--- src/rtl/axi_arb_pkg.sv ---
// Shared definitions for the two-requester AXI-Lite write arbiter.
//   arb_state_e  : arbiter FSM state encoding (2 bits)
//   RESP_OKAY    : AXI OKAY response code
//   RESP_SLVERR  : AXI SLVERR response code
//   STAT_WIDTH   : width of each per-requester grant counter
//   sat_inc()    : saturating increment for the grant counters
package axi_arb_pkg;

  typedef enum logic [1:0] {
    StIdle  = 2'd0,
    StXfer  = 2'd1,
    StWaitB = 2'd2,
    StResp  = 2'd3
  } arb_state_e;

  localparam int unsigned RESP_OKAY   = 0;
  localparam int unsigned RESP_SLVERR = 2;
  localparam int unsigned STAT_WIDTH  = 16;

  function automatic logic [STAT_WIDTH-1:0] sat_inc(input logic [STAT_WIDTH-1:0] v);
    return (&v) ? v : v + 1'b1;
  endfunction

endpackage

--- src/rtl/rr_arb2.sv ---
// Two-way round-robin winner selection with its last-grant pointer.
//   clk      : clock
//   rst_n    : asynchronous active-low reset (pointer resets to 1, so requester 0 wins first)
//   req      : request vector, one bit per requester
//   grant_en : a grant is taken this cycle if any request is present
//   g        : index of the winning requester (combinational)
module rr_arb2 (
  input  logic       clk,
  input  logic       rst_n,
  input  logic [1:0] req,
  input  logic       grant_en,
  output logic       g
);

  logic last_g_q;

  // On contention the requester that did not win last time goes next.
  always_comb begin
    g = 1'b0;
    if (req[0] && req[1]) begin
      g = ~last_g_q;
    end else begin
      g = req[1];
    end
  end

  always_ff @(posedge clk or negedge rst_n) begin
    if (!rst_n) begin
      last_g_q <= 1'b1;
    end else if (grant_en && (|req)) begin
      last_g_q <= g;
    end
  end

endmodule

--- src/rtl/axi_lite_wr_arbiter.sv ---
// Two-requester AXI-Lite write arbiter sharing one downstream AW/W/B path.
// One complete write is in flight at a time; the winner is picked round-robin among
// requesters presenting both AW and W valid, its payload is registered and forwarded
// downstream, and the downstream response is routed back to it.
//
// Ports:
//   axi_aclk, axi_aresetn          : clock, asynchronous active-low reset
//   s_axi_aw*/s_axi_w*/s_axi_b*    : two upstream requesters, packed per requester
//   s_axi_bresp                    : response shared by both requesters (0 unless responding)
//   m_axi_aw*/m_axi_w*/m_axi_b*    : single downstream write channel set
//   grant_cnt                      : per-requester saturating grant counters
//                                    (present only when ARB_STATS_EN is defined)
module axi_lite_wr_arbiter
  import axi_arb_pkg::*;
#(
  parameter int unsigned DATA_WIDTH = 32,
  parameter int unsigned ADDR_WIDTH = 8,
  parameter int unsigned RESP_WIDTH = 3
) (
  input  logic                          axi_aclk,
  input  logic                          axi_aresetn,
  input  logic [2*ADDR_WIDTH-1:0]       s_axi_awaddr,
  input  logic [1:0]                    s_axi_awvalid,
  output logic [1:0]                    s_axi_awready,
  input  logic [2*DATA_WIDTH-1:0]       s_axi_wdata,
  input  logic [2*(DATA_WIDTH/8+1)-1:0] s_axi_wstrb,
  input  logic [1:0]                    s_axi_wvalid,
  output logic [1:0]                    s_axi_wready,
  output logic [RESP_WIDTH-1:0]         s_axi_bresp,
  output logic [1:0]                    s_axi_bvalid,
  input  logic [1:0]                    s_axi_bready,
  output logic [ADDR_WIDTH-1:0]         m_axi_awaddr,
  output logic                          m_axi_awvalid,
  input  logic                          m_axi_awready,
  output logic [DATA_WIDTH-1:0]         m_axi_wdata,
  output logic [DATA_WIDTH/8:0]         m_axi_wstrb,
  output logic                          m_axi_wvalid,
  input  logic                          m_axi_wready,
  input  logic [RESP_WIDTH-1:0]         m_axi_bresp,
  input  logic                          m_axi_bvalid,
  output logic                          m_axi_bready
`ifdef ARB_STATS_EN
  ,
  output logic [2*STAT_WIDTH-1:0]       grant_cnt
`endif
);

  localparam int unsigned STRB_WIDTH = DATA_WIDTH / 8 + 1;

  arb_state_e              state_q, state_d;
  logic [1:0]              req;
  logic                    idle;
  logic                    grant;
  logic                    win;
  logic                    g_q;
  logic                    awvalid_q, awvalid_d;
  logic                    wvalid_q, wvalid_d;
  logic [ADDR_WIDTH-1:0]   awaddr_q;
  logic [DATA_WIDTH-1:0]   wdata_q;
  logic [STRB_WIDTH-1:0]   wstrb_q;
  logic [RESP_WIDTH-1:0]   bresp_q;

  // A lone AW or lone W is not a request.
  assign req   = s_axi_awvalid & s_axi_wvalid;
  assign idle  = (state_q == StIdle);
  assign grant = idle && (|req);

  rr_arb2 u_rr_arb2 (
    .clk      (axi_aclk),
    .rst_n    (axi_aresetn),
    .req      (req),
    .grant_en (idle),
    .g        (win)
  );

  always_comb begin
    state_d       = state_q;
    awvalid_d     = awvalid_q;
    wvalid_d      = wvalid_q;
    s_axi_awready = 2'b00;
    s_axi_wready  = 2'b00;
    s_axi_bvalid  = 2'b00;
    s_axi_bresp   = '0;
    m_axi_bready  = 1'b0;
    unique case (state_q)
      StIdle: begin
        if (|req) begin
          s_axi_awready[win] = 1'b1;
          s_axi_wready[win]  = 1'b1;
          awvalid_d          = 1'b1;
          wvalid_d           = 1'b1;
          state_d            = StXfer;
        end
      end
      StXfer: begin
        // AW and W complete independently; leave once neither is outstanding.
        if (m_axi_awready) awvalid_d = 1'b0;
        if (m_axi_wready)  wvalid_d  = 1'b0;
        if (!awvalid_d && !wvalid_d) state_d = StWaitB;
      end
      StWaitB: begin
        m_axi_bready = 1'b1;
        if (m_axi_bvalid) state_d = StResp;
      end
      StResp: begin
        s_axi_bvalid[g_q] = 1'b1;
        s_axi_bresp       = bresp_q;
        if (s_axi_bready[g_q]) state_d = StIdle;
      end
      default: state_d = StIdle;
    endcase
  end

  always_ff @(posedge axi_aclk or negedge axi_aresetn) begin
    if (!axi_aresetn) begin
      state_q   <= StIdle;
      g_q       <= 1'b0;
      awvalid_q <= 1'b0;
      wvalid_q  <= 1'b0;
      awaddr_q  <= '0;
      wdata_q   <= '0;
      wstrb_q   <= '0;
      bresp_q   <= '0;
    end else begin
      state_q   <= state_d;
      awvalid_q <= awvalid_d;
      wvalid_q  <= wvalid_d;
      if (grant) begin
        g_q      <= win;
        awaddr_q <= win ? s_axi_awaddr[2*ADDR_WIDTH-1:ADDR_WIDTH]
                        : s_axi_awaddr[ADDR_WIDTH-1:0];
        wdata_q  <= win ? s_axi_wdata[2*DATA_WIDTH-1:DATA_WIDTH]
                        : s_axi_wdata[DATA_WIDTH-1:0];
        wstrb_q  <= win ? s_axi_wstrb[2*STRB_WIDTH-1:STRB_WIDTH]
                        : s_axi_wstrb[STRB_WIDTH-1:0];
      end
      if ((state_q == StWaitB) && m_axi_bvalid) begin
        bresp_q <= m_axi_bresp;
      end
    end
  end

  assign m_axi_awaddr  = awaddr_q;
  assign m_axi_awvalid = awvalid_q;
  assign m_axi_wdata   = wdata_q;
  assign m_axi_wstrb   = wstrb_q;
  assign m_axi_wvalid  = wvalid_q;

`ifdef ARB_STATS_EN
  logic [STAT_WIDTH-1:0] cnt0_q, cnt1_q;

  always_ff @(posedge axi_aclk or negedge axi_aresetn) begin
    if (!axi_aresetn) begin
      cnt0_q <= '0;
      cnt1_q <= '0;
    end else if (grant) begin
      if (win) cnt1_q <= sat_inc(cnt1_q);
      else     cnt0_q <= sat_inc(cnt0_q);
    end
  end

  assign grant_cnt = {cnt1_q, cnt0_q};
`endif

endmodule

--- config.mk ---
export PLATFORM = asap7
export DESIGN_NAME = axi_lite_wr_arbiter
export DESIGN_NICKNAME = d
export VERILOG_FILES = /design/src/rtl/axi_arb_pkg.sv /design/src/rtl/rr_arb2.sv /design/src/rtl/axi_lite_wr_arbiter.sv
export SDC_FILE = /design/constraint.sdc
export NUM_CORES = 1
export LEC_CHECK = 0
export BUFFER_PORTS_ARGS = -buffer_cell BUFx2_ASAP7_75t_R
export CORE_UTILIZATION = 42
export CORNER = BC
export DETAILED_ROUTE_END_ITERATION = 10
export HOLD_SLACK_MARGIN = 5.0
export PLACE_DENSITY = 0.79
export SLEW_MARGIN = 20
export SYNTH_ARGS = -nofsm -noshare
export SYNTH_HDL_FRONTEND = slang
export SYNTH_SLANG_ARGS = --single-unit
--- constraint.sdc ---
# times in ps, capacitances in fF
create_clock -name axi_aclk -period 150 [get_ports axi_aclk]
set_clock_uncertainty 10 [all_clocks]
set_input_delay 15 -clock axi_aclk [delete_from_list [all_inputs] [get_ports axi_aclk]]
set_output_delay 15 -clock axi_aclk [all_outputs]
set_load 3 [all_outputs]
==> summary.txt, run 1 <==
Pwr
  – Comb power frac: 60.1%
  – Clock share of power: under 10%
  – Power per cell area: about 43000 nW/µm²
  – Pleak: slightly above 40 nW
  – Internal: 0.002106 W
  – Flop pwr share: a little under a third
  – Worst VDD drop: 13.81 mV
  – Net Sw Frac: between 30% and 40%
  – Psw: approximately 0.0012 W

Route
  – DRT Pass-1 Iters: 4
  – Routed WL: 1554 µm
  – Initial DRC Count: 97
  – WL M2: ~400 µm
  – DR WL/cell: just over 2 µm
  – WL M4: around 230 µm
  – Residual DRC count: 0
  – Routed vias: around 4700
  – Post-route ant nets: 0
  – M3 WL: ~830 µm
  – Avg Vias per Cell: between 6 and 7

Floorplanning
  – Initial Util: a little over two fifths
  – Die area: between 100 and 150 µm²
  – Core region area: between 80 and 90 µm²
  – Die Ht: about 11 µm
  – Row count: 34
  – Ports: roughly 160
  – Die Span X: about 11 µm

Yosys
  – Cell area after technology mapping: approximately 37 µm²
  – Warnings, synthesis: 1
  – Synth top area share: between 50 and 60%
  – Yosys top cell by area: DFFASRHQNx1
  – Syn Inst Count: about 210
  – Most frequent cell after synthesis: DFFASRHQNx1
  – Synth Register Bits: 54
  – Most used flip-flop cell after synthesis: DFFASRHQNx1
  – Post-synth top cells: DFFASRHQNx1 (54), INVx1 (53), AO222x2 (45)
  – Synth unique cells: 22
  – Asr flop ratio synth: 100.0%
  – Seq/Total Area, Yosys: 56.05%
  – Avg Inst Size Synth: approximately 0.17 µm²
  – Synth top area cells: DFFASRHQNx1 (56%), AO222x2 (22%), INVx1 (6.3%)

GRT
  – Aggregate global-route resource usage: between 10 and 15%
  – Pin count of the biggest net entering global routing: 37
  – Grt total ovfl: 0
  – Vias in the first global route: about 3800
  – First-pass GRT wire length: 1832 µm

Worst setup path
  – CP arrival: between 150 and 200 ps
  – CP Capture Type: primary output
  – Worst-path cell chain: OA211x2, AND3x4, BUFx6f, BUFx2
  – CP max FO: 4
  – Critical Path Source Type: flip-flop
  – Max stage delay on crit path: between 40 and 50 ps
  – Setup Crit Path Kind: flip-flop to primary output
  – Slowest cell on the critical path: DFFASRHQNx1
  – WP data required: approximately 130 ps

STA
  – Worst slew margin: between 80% and 90%
  – Worst-Margin Slew: around 57 ps
  – Hold WS: -1.912 ps
  – RSZ-0062 raised after global routing: true
  – Final hold violations: 23
  – # setup viols final: 62
  – Post-layout min period: ~200 ps
  – Post-route clock period utilization: 133.9%
  – Final worst slack: -50.87 ps
  – Highest Clock Rate: approximately 5 GHz
  – Max-slew violation count: 0

Clocking
  – CTS sink cnt: between 50 and 60
  – CTS tree: built
  – Max Root-Sink Buffers: 2
  – Clock Latency Late Sink: ~45 ps
  – Clock-pin slew on the worst setup and hold paths: approximately 39 ps
  – H-tree Lvls: 2
  – Cts bufs inserted: 5
  – Clock root cell: BUFx2

Placed design
  – Place WS: -12.34 ps
  – Detailed-placement wirelength estimate: ~770 µm
  – I/O Buffers: 160
  – Gpl congestion: approximately 0.53

Final layout
  – Area Growth Syn to Fin: 107.4%
  – Final Core Density: between 80% and 90%
  – Antenna cells: 0
  – Nets: ~800
  – Fillcell total: just under 300
  – Share of cells above drive strength 1: 73.85%

Worst hold path
  – Worst hold path type: input port to flip-flop

Flow run
  – Maxcap violations: 0

Outcome
  – Outcome: complete, but fails checks
  – Failing checks: negative hold slack, negative setup slack
==> cell usage in the layout (no fill, tap or decap), types with 5 or more instances in the layout <==
| master | n |
|---|---|
| AO21x1 | 8 |
| AO222x2 | 45 |
| BUFx2 | 387 |
| BUFx3 | 28 |
| BUFx4f | 5 |
| BUFx6f | 24 |
| DFFASRHQNx1 | 54 |
| INVx1 | 51 |
| NOR2x1 | 6 |
| TIEHIx1 | 54 |
==> worst paths after layout <==
check	from	endpoint	slack, ps	cells after the start
max	u_rr_arb2.last_g_q	s_axi_awready[1]	-51	4
min	s_axi_wdata[49]	m_axi_wdata[17]	-2	4
max reg2reg	u_rr_arb2.last_g_q	m_axi_wdata[6]	-39	7
min reg2reg	m_axi_wdata[1]	m_axi_wdata[1]	44	2
max in group asynchronous	axi_aresetn	u_rr_arb2.last_g_q	74	5
min in group asynchronous	axi_aresetn	m_axi_wstrb[2]	7	5
==> routing by layer <==
metal	up-vias	share of wire [%]	track usage (%)
M6	0	0	0
M1	1679	-	-
M5	0	6.4	4.430
M2	2412	25	21.72
M4	103	14	5.493
M7	-	0	0
M3	484	54	24.29
==> what timing repair did <==
item | CTS | global route
setup buffers | 17 | 11
endpoints found under the setup margin | 63 | 66
gates resized for setup | 44 | 26
hold buffers | 105 | 128
pin swaps | 3 | 5
endpoints found under the hold margin | 106 | 52
cloned | 2 | 4
==> metrics by stage <==
step           instances  instance area (µm²)  setup TNS (ps)  total power [W]  hold WS, ps
2_1_floorplan        264                39.26          -413.4         0.002089       -20.79
4_1_cts              624                64.50           -1785         0.003051       -25.72
6_report             764                75.74           -2129         0.003285       -1.912
3_5_place_dp         492                52.74          -557.0         0.002526        15.28
3_3_place_gp         492                52.74          -468.1         0.002505        15.39
5_1_grt              764                75.74           -2263         0.003362       -4.841
==> power by group through the flow <==
stage	Combinational (W)	Clock [W]	Sequential, W
2_1_floorplan	0.00107	0	0.00101
3_3_place_gp	0.00148	0	0.00103
3_5_place_dp	0.00150	0	0.00103
4_1_cts	0.00174	0.000303	0.00101
5_1_grt	0.00203	0.000314	0.00102
6_report	0.00197	0.000302	0.00101
==> cell type report <==
cell class | count | area (µm²) | area share [%]
inverters | 53 | 2.347 | 3.099
multi-input cells | 84 | 12.29 | 16.23
repair buffers | 443 | 35.43 | 46.78
well taps | 68 | 1.983 | 2.618
tie cells | 54 | 2.362 | 3.118
clock buffers | 7 | 0.7727 | 1.020
flip-flops and latches | 54 | 20.47 | 27.03
clock inverters | 1 | 0.08748 | 0.1155
==> flip-flops by register name, indices dropped and copies added (netlist names) <==
register and count:
g_q 1, m_axi_awaddr 8, m_axi_awvalid 1, u_rr_arb2.last_g_q 1, m_axi_wvalid 1, m_axi_wstrb 5, bresp_q 3, m_axi_wdata 32
state_q 2
==> worst max-delay path: cells and delay by family, from the launching register on <==
kind / cells / cell delay [ps]
buffers and inverters: 2 / 31
AOI/OAI and AO/OA: 1 / 28
and+or+nand+nor: 1 / 21
DFF: 1 / 49
==> logic make-up (layout without fill, tap and decap cells) <==
logic type	count (synthesis)	count (layout)	synth area share [%]
DFF	54	54	56.05
other	1	54	0.1198
buffers and inverters	72	504	11.38
AOI/OAI and AO/OA	64	64	26.91
and+or+nand+nor	20	20	5.549
(Power assumes the default switching activity.)
==> run 2, diff against run 1 <==
--- a/constraint.sdc
+++ b/constraint.sdc
@@ -3,4 +3,4 @@
 set_clock_uncertainty 10 [all_clocks]
 set_input_delay 15 -clock axi_aclk [delete_from_list [all_inputs] [get_ports axi_aclk]]
 set_output_delay 15 -clock axi_aclk [all_outputs]
-set_load 3 [all_outputs]
+set_load 1 [all_outputs]
==> run 2 against run 1 <==
  * The run still ends with negative hold slack, negative setup slack unresolved
  * Core utilization is 1.4 points lower
  * Critical path depth is the same
  * Critical endpoint is now s_axi_bvalid[0]
  * Power fell by 6.4%
==> summary.txt, run 2 (synthesis gave the netlist of run 1 again) <==
STA
  – Worst-Margin Slew: 48.49 ps (-8.532 ps)
  – Final hold violations: 22 (-4.3%)
  – Hold WS: -2.078 ps (-0.1664 ps)
  – Highest Clock Rate: 4.957 GHz (-0.43%)
  – Final worst slack: -51.74 ps (-0.8686 ps)
  – Setup TNS: -2018 ps (+110.7 ps)
  – Post-layout min period: 201.7 ps (+0.8686 ps)
  – RSZ-0062 raised after global routing: true
  – Post-route clock period utilization: 134.5% (+0.58 points)
  – # setup viols final: 64 (+3.2%)
  – Max-slew violation count: 0 (unchanged)
  – Worst slew margin: 84.85% (+2.7 points)

Placed design
  – Detailed-placement wirelength estimate: 774.3 µm (+0.39%)
  – Placed Instance Area: 52.42 µm² (-0.61%)
  – Place WS: -13.85 ps (-1.511 ps)
  – I/O Buffers: 160 (unchanged)
  – Gpl congestion: 0.5479 (+2.9%)

Floorplanning
  – Die Ht: 11.33 µm (unchanged)
  – Die area: 128.3 µm² (unchanged)
  – Row count: 34 (unchanged)
  – Core region area: 85.26 µm² (unchanged)
  – Die Span X: 11.33 µm (unchanged)
  – Initial Util: 42.84% (unchanged)
  – Ports: 161 (unchanged)

Route
  – Routed WL: 1512 µm (-2.7%)
  – DRT Pass-1 Iters: 4 (unchanged)
  – Avg Vias per Cell: 6.059 (-1.1%)
  – Routed vias: 4556 (-2.6%)
  – Initial DRC Count: 90 (-7.2%)
  – DR WL/cell: 2.011 µm (-1.2%)
  – Residual DRC count: 0 (unchanged)
  – Post-route ant nets: 0 (unchanged)

Clocking
  – Clock Latency Late Sink: 43 ps (-2 ps)
  – Cts bufs inserted: 5 (unchanged)
  – CTS sink cnt: 54 (unchanged)
  – Clock-pin slew on the worst setup and hold paths: 38 ps (about the same)
  – Clock root cell: BUFx2
  – H-tree Lvls: 2 (unchanged)
  – CTS tree: built
  – Max Root-Sink Buffers: 2 (unchanged)

Worst setup path
  – CP arrival: 177 ps (about the same)
  – WP data required: 125 ps (about the same)
  – Setup Crit Path Kind: flip-flop to primary output
  – CP max FO: 5 (+1)
  – Critical Path Source Type: flip-flop
  – CP Capture Type: primary output

Final layout
  – Nets: 787 (-1.5%)
  – Finished Cell Area: 74.58 µm² (-1.5%)
  – Max reg flops: 32 (unchanged)
  – Area Growth Syn to Fin: 104.2%
  – Antenna cells: 0 (unchanged)
  – Most frequent cells in the layout: BUFx2 (385), DFFASRHQNx1 (54), TIEHIx1 (54), INVx1 (49), AO222x2 (45)
  – Most common cell after layout, fill and taps aside: BUFx2
  – Share of cells above drive strength 1: 73.54% (-0.31 points)

Pwr
  – Final Power: 0.003075 W (-6.4%)
  – Worst VDD drop: 13.18 mV (-4.6%)
  – Pleak: 39.48 nW (-2.6%)
  – Power per cell area: 41230 nW/µm² (-4.9%)

GRT
  – Grt total ovfl: 0 (unchanged)
  – Vias in the first global route: 3892 (+1.7%)
  – Aggregate global-route resource usage: 11.39% (-0.032 points)
  – First-pass GRT wire length: 1830 µm (-0.11%)
  – Pin count of the biggest net entering global routing: 28 (-24%)

Outcome
  – Outcome: complete, but fails checks
  – Failing checks: negative hold slack, negative setup slack

Flow run
  – Maxcap violations: 0 (unchanged)

Worst hold path
  – Worst hold path type: input port to flip-flop
==> run 2: changes by cell type in the layout (fill, tap and decap cells not counted), sizes merged <==
cell	previous run	this run
BUF	450	438
==> run 2: final cells by class <==
type	instances	area [µm²]
Timing Repair Buffer	431	34.32
Tap cell	68	1.983
Multi-Input combinational cell	84	12.13
Fill cell	283	10.69
Tie cell	54	2.362
Sequential cell	54	20.47
Clock buffer	7	0.8311
Clock inverter	1	0.07290
Inverter	53	2.406
==> run 2: power by group <==
part	leakage [nW]	internal, W	switching [W]
sequential	6.20	0.000904	0.000120
combinational	32.6	0.00104	0.000690
clock	0.723	0.000141	0.000176
total	39.5	0.00209	0.000986
==> run 2: routing by layer <==
layer  global-route usage (%)  vias to the layer above  wire length, µm
M7                          0                        -                0
M6                          0                        0                0
M5                      4.863                        0               92
M4                      5.750                       92              203
M3                      23.82                      443              806
M2                      21.50                     2366              409
M1                          -                     1655                -
==> run 2: stage by stage <==
step                      instances  util, %
after CTS                       618    75.09
after floorplan                 264        -
after global placement          489    61.47
after global routing            752    87.47
after detailed placement        489    61.47
final                           752    87.47
==> run 2: path summary, 6_finish.rpt <==
| check | slack (ps) | end | startpoint | depth (start not counted) |
|---|---|---|---|---|
| setup reg to reg | -34 | m_axi_wdata[0] | state_q[1] | 6 |
| max in group asynchronous | 87 | u_rr_arb2.last_g_q | axi_aresetn | 5 |
| min in group asynchronous | 11 | m_axi_wdata[22] | axi_aresetn | 5 |
| hold reg to reg | 42 | u_rr_arb2.last_g_q | u_rr_arb2.last_g_q | 2 |
| setup / recovery | -52 | s_axi_bvalid[0] | state_q[1] | 4 |
| hold / removal | -2 | m_axi_awaddr[6] | s_axi_awaddr[6] | 4 |
==> run 2: repair_timing <==
item | in CTS | in global routing
endpoints found under the setup margin | 64 | 64
gates cloned | 5 | 2
hold buffers | 104 | 126
pin swaps | 5 | 3
gates resized for setup | 43 | 16
endpoints found under the hold margin | 106 | 50
setup buffers | 12 | 6
==> run 2: critical path: stages, from the launching register on <==
cell         delay, ps
DFFASRHQNx1         61
BUFx3               24
OR2x6               23
NOR2x1              10
BUFx3               14
==> run 3, diff against run 2 <==
--- a/config.mk
+++ b/config.mk
@@ -10,7 +10,7 @@
 export CORNER = BC
 export DETAILED_ROUTE_END_ITERATION = 10
 export HOLD_SLACK_MARGIN = 5.0
-export PLACE_DENSITY = 0.79
+export PLACE_DENSITY = 0.83
 export SLEW_MARGIN = 20
 export SYNTH_ARGS = -nofsm -noshare
 export SYNTH_HDL_FRONTEND = slang
==> run 3 against run 2 <==
  * The run still ends with negative hold slack, negative setup slack unresolved
  * Die area did not move
  * Flip-flop and latch count did not move
  * Maximum frequency rose by 3.4%
  * Wire length fell by 1.3%
  * Clock power fell by 6.9%
  * Final cell count fell by 1.1%
  * Combinational power fell by 6%
  * Power fell by 4.3%
  * Register-to-register slack got worse by 2 ps
  * Critical path type unchanged
==> summary.txt, run 3 (synthesis gave the netlist of run 1 again) <==
Worst setup path
  – Setup Crit Path Kind: flip-flop to primary output
  – CP arrival: 170 ps (-7 ps)
  – R2r startpoint: u_rr_arb2.last_g_q
  – FF-to-FF setup slack: -36 ps (-2 ps)
  – Max stage delay on crit path: 60 ps (about the same)
  – CP max FO: 5 (unchanged)
  – Buf+Inv Stages, Crit Path: 2 (unchanged)
  – Worst-path cell chain: BUFx6f, OR2x6, NOR2x2, BUFx3
  – Critical Path Source Type: flip-flop
  – WP data required: 125 ps (about the same)
  – FF-to-FF End: m_axi_wdata[3]
  – Crit-path leading delay family: flip-flops
  – Worst R2R Path Depth: 7 (+1)
  – Slowest cell on the critical path: DFFASRHQNx1
  – CP Capture Type: primary output

Final layout
  – Nets: 779 (-1.0%)
  – Non-Filler Instances: 744 (-1.1%)
  – Share of cells above drive strength 1: 73.22% (-0.31 points)
  – Area Growth Syn to Fin: 99.84%
  – Finished Cell Area: 72.99 µm² (-2.1%)
  – Most common cell after layout, fill and taps aside: BUFx2
  – Max reg flops: 32 (unchanged)
  – Most frequent cells in the layout: BUFx2 (387), DFFASRHQNx1 (54), TIEHIx1 (54), INVx1 (51), AO222x2 (45)
  – Antenna cells: 0 (unchanged)

STA
  – Worst slew margin: 80.15% (-4.7 points)
  – Post-route clock period utilization: 130.1% (-4.4 points)
  – Hold WS: -0.4104 ps (+1.668 ps)
  – Setup TNS: -1957 ps (+60.93 ps)
  – # setup viols final: 64 (unchanged)
  – RSZ-0062 raised after global routing: true
  – Post-layout min period: 195.1 ps (-6.635 ps)
  – Highest Clock Rate: 5.126 GHz (+3.4%)
  – Final hold violations: 3 (-86%)
  – Max-slew violation count: 0 (unchanged)
  – Worst-Margin Slew: 63.53 ps (+15.05 ps)
  – Final worst slack: -45.10 ps (+6.635 ps)

Worst hold path
  – Worst Hold Path EP: m_axi_awaddr[6]
  – Worst hold path type: input port to flip-flop
  – WHS Path Cells: 4 (unchanged)
  – Hold Path Origin: s_axi_awaddr[14]

GRT
  – First-pass GRT wire length: 1784 µm (-2.5%)
  – Vias in the first global route: 3897 (+0.13%)
  – Aggregate global-route resource usage: 11.06% (-0.33 points)
  – Pin count of the biggest net entering global routing: 27 (-3.6%)
  – Grt total ovfl: 0 (unchanged)

Route
  – Initial DRC Count: 112 (+24%)
  – Routed WL: 1492 µm (-1.3%)
  – Post-route ant nets: 0 (unchanged)
  – Routed vias: 4530 (-0.57%)
  – DR WL/cell: 2.005 µm (-0.26%)
  – DRT Pass-1 Iters: 6 (+2)
  – Avg Vias per Cell: 6.089 (+0.50%)
  – Residual DRC count: 0 (unchanged)

Floorplanning
  – Core region area: 85.26 µm² (unchanged)
  – Row count: 34 (unchanged)
  – Die Span X: 11.33 µm (unchanged)
  – Initial Util: 42.84% (unchanged)
  – Die area: 128.3 µm² (unchanged)
  – Die Ht: 11.33 µm (unchanged)
  – Ports: 161 (unchanged)

Outcome
  – Failing checks: negative hold slack, negative setup slack
  – Outcome: complete, but fails checks

Placed design
  – I/O Buffers: 160 (unchanged)
  – Place WS: -17.32 ps (-3.467 ps)
  – Placed Instance Area: 52.36 µm² (-0.11%)
  – Detailed-placement wirelength estimate: 780.2 µm (+0.76%)
  – Gpl congestion: 0.5535 (+1.0%)
  – DP Cell Count: 487 (-0.41%)

Clocking
  – Max Root-Sink Buffers: 2 (unchanged)
  – Clock root cell: BUFx2
  – H-tree Lvls: 2 (unchanged)
  – Clock-pin slew on the worst setup and hold paths: 34 ps (-3 ps)
  – CTS sink cnt: 54 (unchanged)
  – Cts bufs inserted: 5 (unchanged)
  – Clock Latency Late Sink: 42 ps (about the same)
  – CTS tree: built

Pwr
  – Pleak: 37.08 nW (-6.1%)
  – Worst VDD drop: 11.36 mV (-14%)
  – Power per cell area: 40330 nW/µm² (-2.2%)

Flow run
  – Maxcap violations: 0 (unchanged)
run 3: worst min-delay path, stage by stage:
cell,delay [ps]
BUFx2,11
BUFx2,12
BUFx2,12
AO222x2,18
run 3: layer usage:
metal | vias up | routed length [µm] | track usage [%]
M2 | 2311 | 393 | 21.31
M6 | 0 | 0 | 0
M5 | 2 | 108 | 4.963
M3 | 468 | 793 | 23.40
M7 | - | 0 | 0
M1 | 1639 | - | -
M4 | 110 | 197 | 4.562
run 3: power breakdown:
group / switching [W] / internal, W
Clock: 0.000165 / 0.000130
Sequential: 0.000115 / 0.000904
Combinational: 0.000664 / 0.000966
run 3: final cells by class:
cell class              instances  area [µm²]
multi-input cells              84       12.19
well taps                      68       1.983
tie cells                      54       2.362
inverters                      53       2.347
clock buffers                   8      0.8456
fillers                       291       12.28
flip-flops and latches         54       20.47
repair buffers                423       32.79
run 3: how the worst max path moves through the flow:
| stage | startpoint | to | slack (ps) | depth (start not counted) |
|---|---|---|---|---|
| 6_report | state_q[1] | s_axi_bvalid[0] | -45 | 4 |
| 5_1_grt | state_q[0] | s_axi_bvalid[0] | -51 | 4 |
| 4_1_cts | state_q[1] | s_axi_awready[0] | -43 | 4 |
| 3_5_place_dp | state_q[1] | bresp_q[0] | -17 | 4 |
| 3_3_place_gp | state_q[1] | bresp_q[0] | -15 | 4 |
| 2_1_floorplan | u_rr_arb2.last_g_q | m_axi_awaddr[0] | -12 | 5 |
run 3: timing repair:
item | in CTS | in global routing
hold endpoints to repair | 106 | 60
resized for setup | 26 | 10
hold buffers | 105 | 125
setup endpoints to repair | 64 | 64
gates cloned | 2 | 1
setup buffers | 14 | 3
pin swaps | 4 | 1
run 3: stage by stage:
| stage | hold WS, ps | power, W | utilization (%) |
|---|---|---|---|
| CTS | -23.97 | 0.002797 | 74.09 |
| global route | -1.797 | 0.003020 | 85.60 |
| detailed placement | 15.53 | 0.002326 | 61.41 |
| finish | -0.4104 | 0.002943 | 85.60 |
| global placement | 15.17 | 0.002300 | 61.41 |
| floorplan | -20.79 | 0.001895 | - |
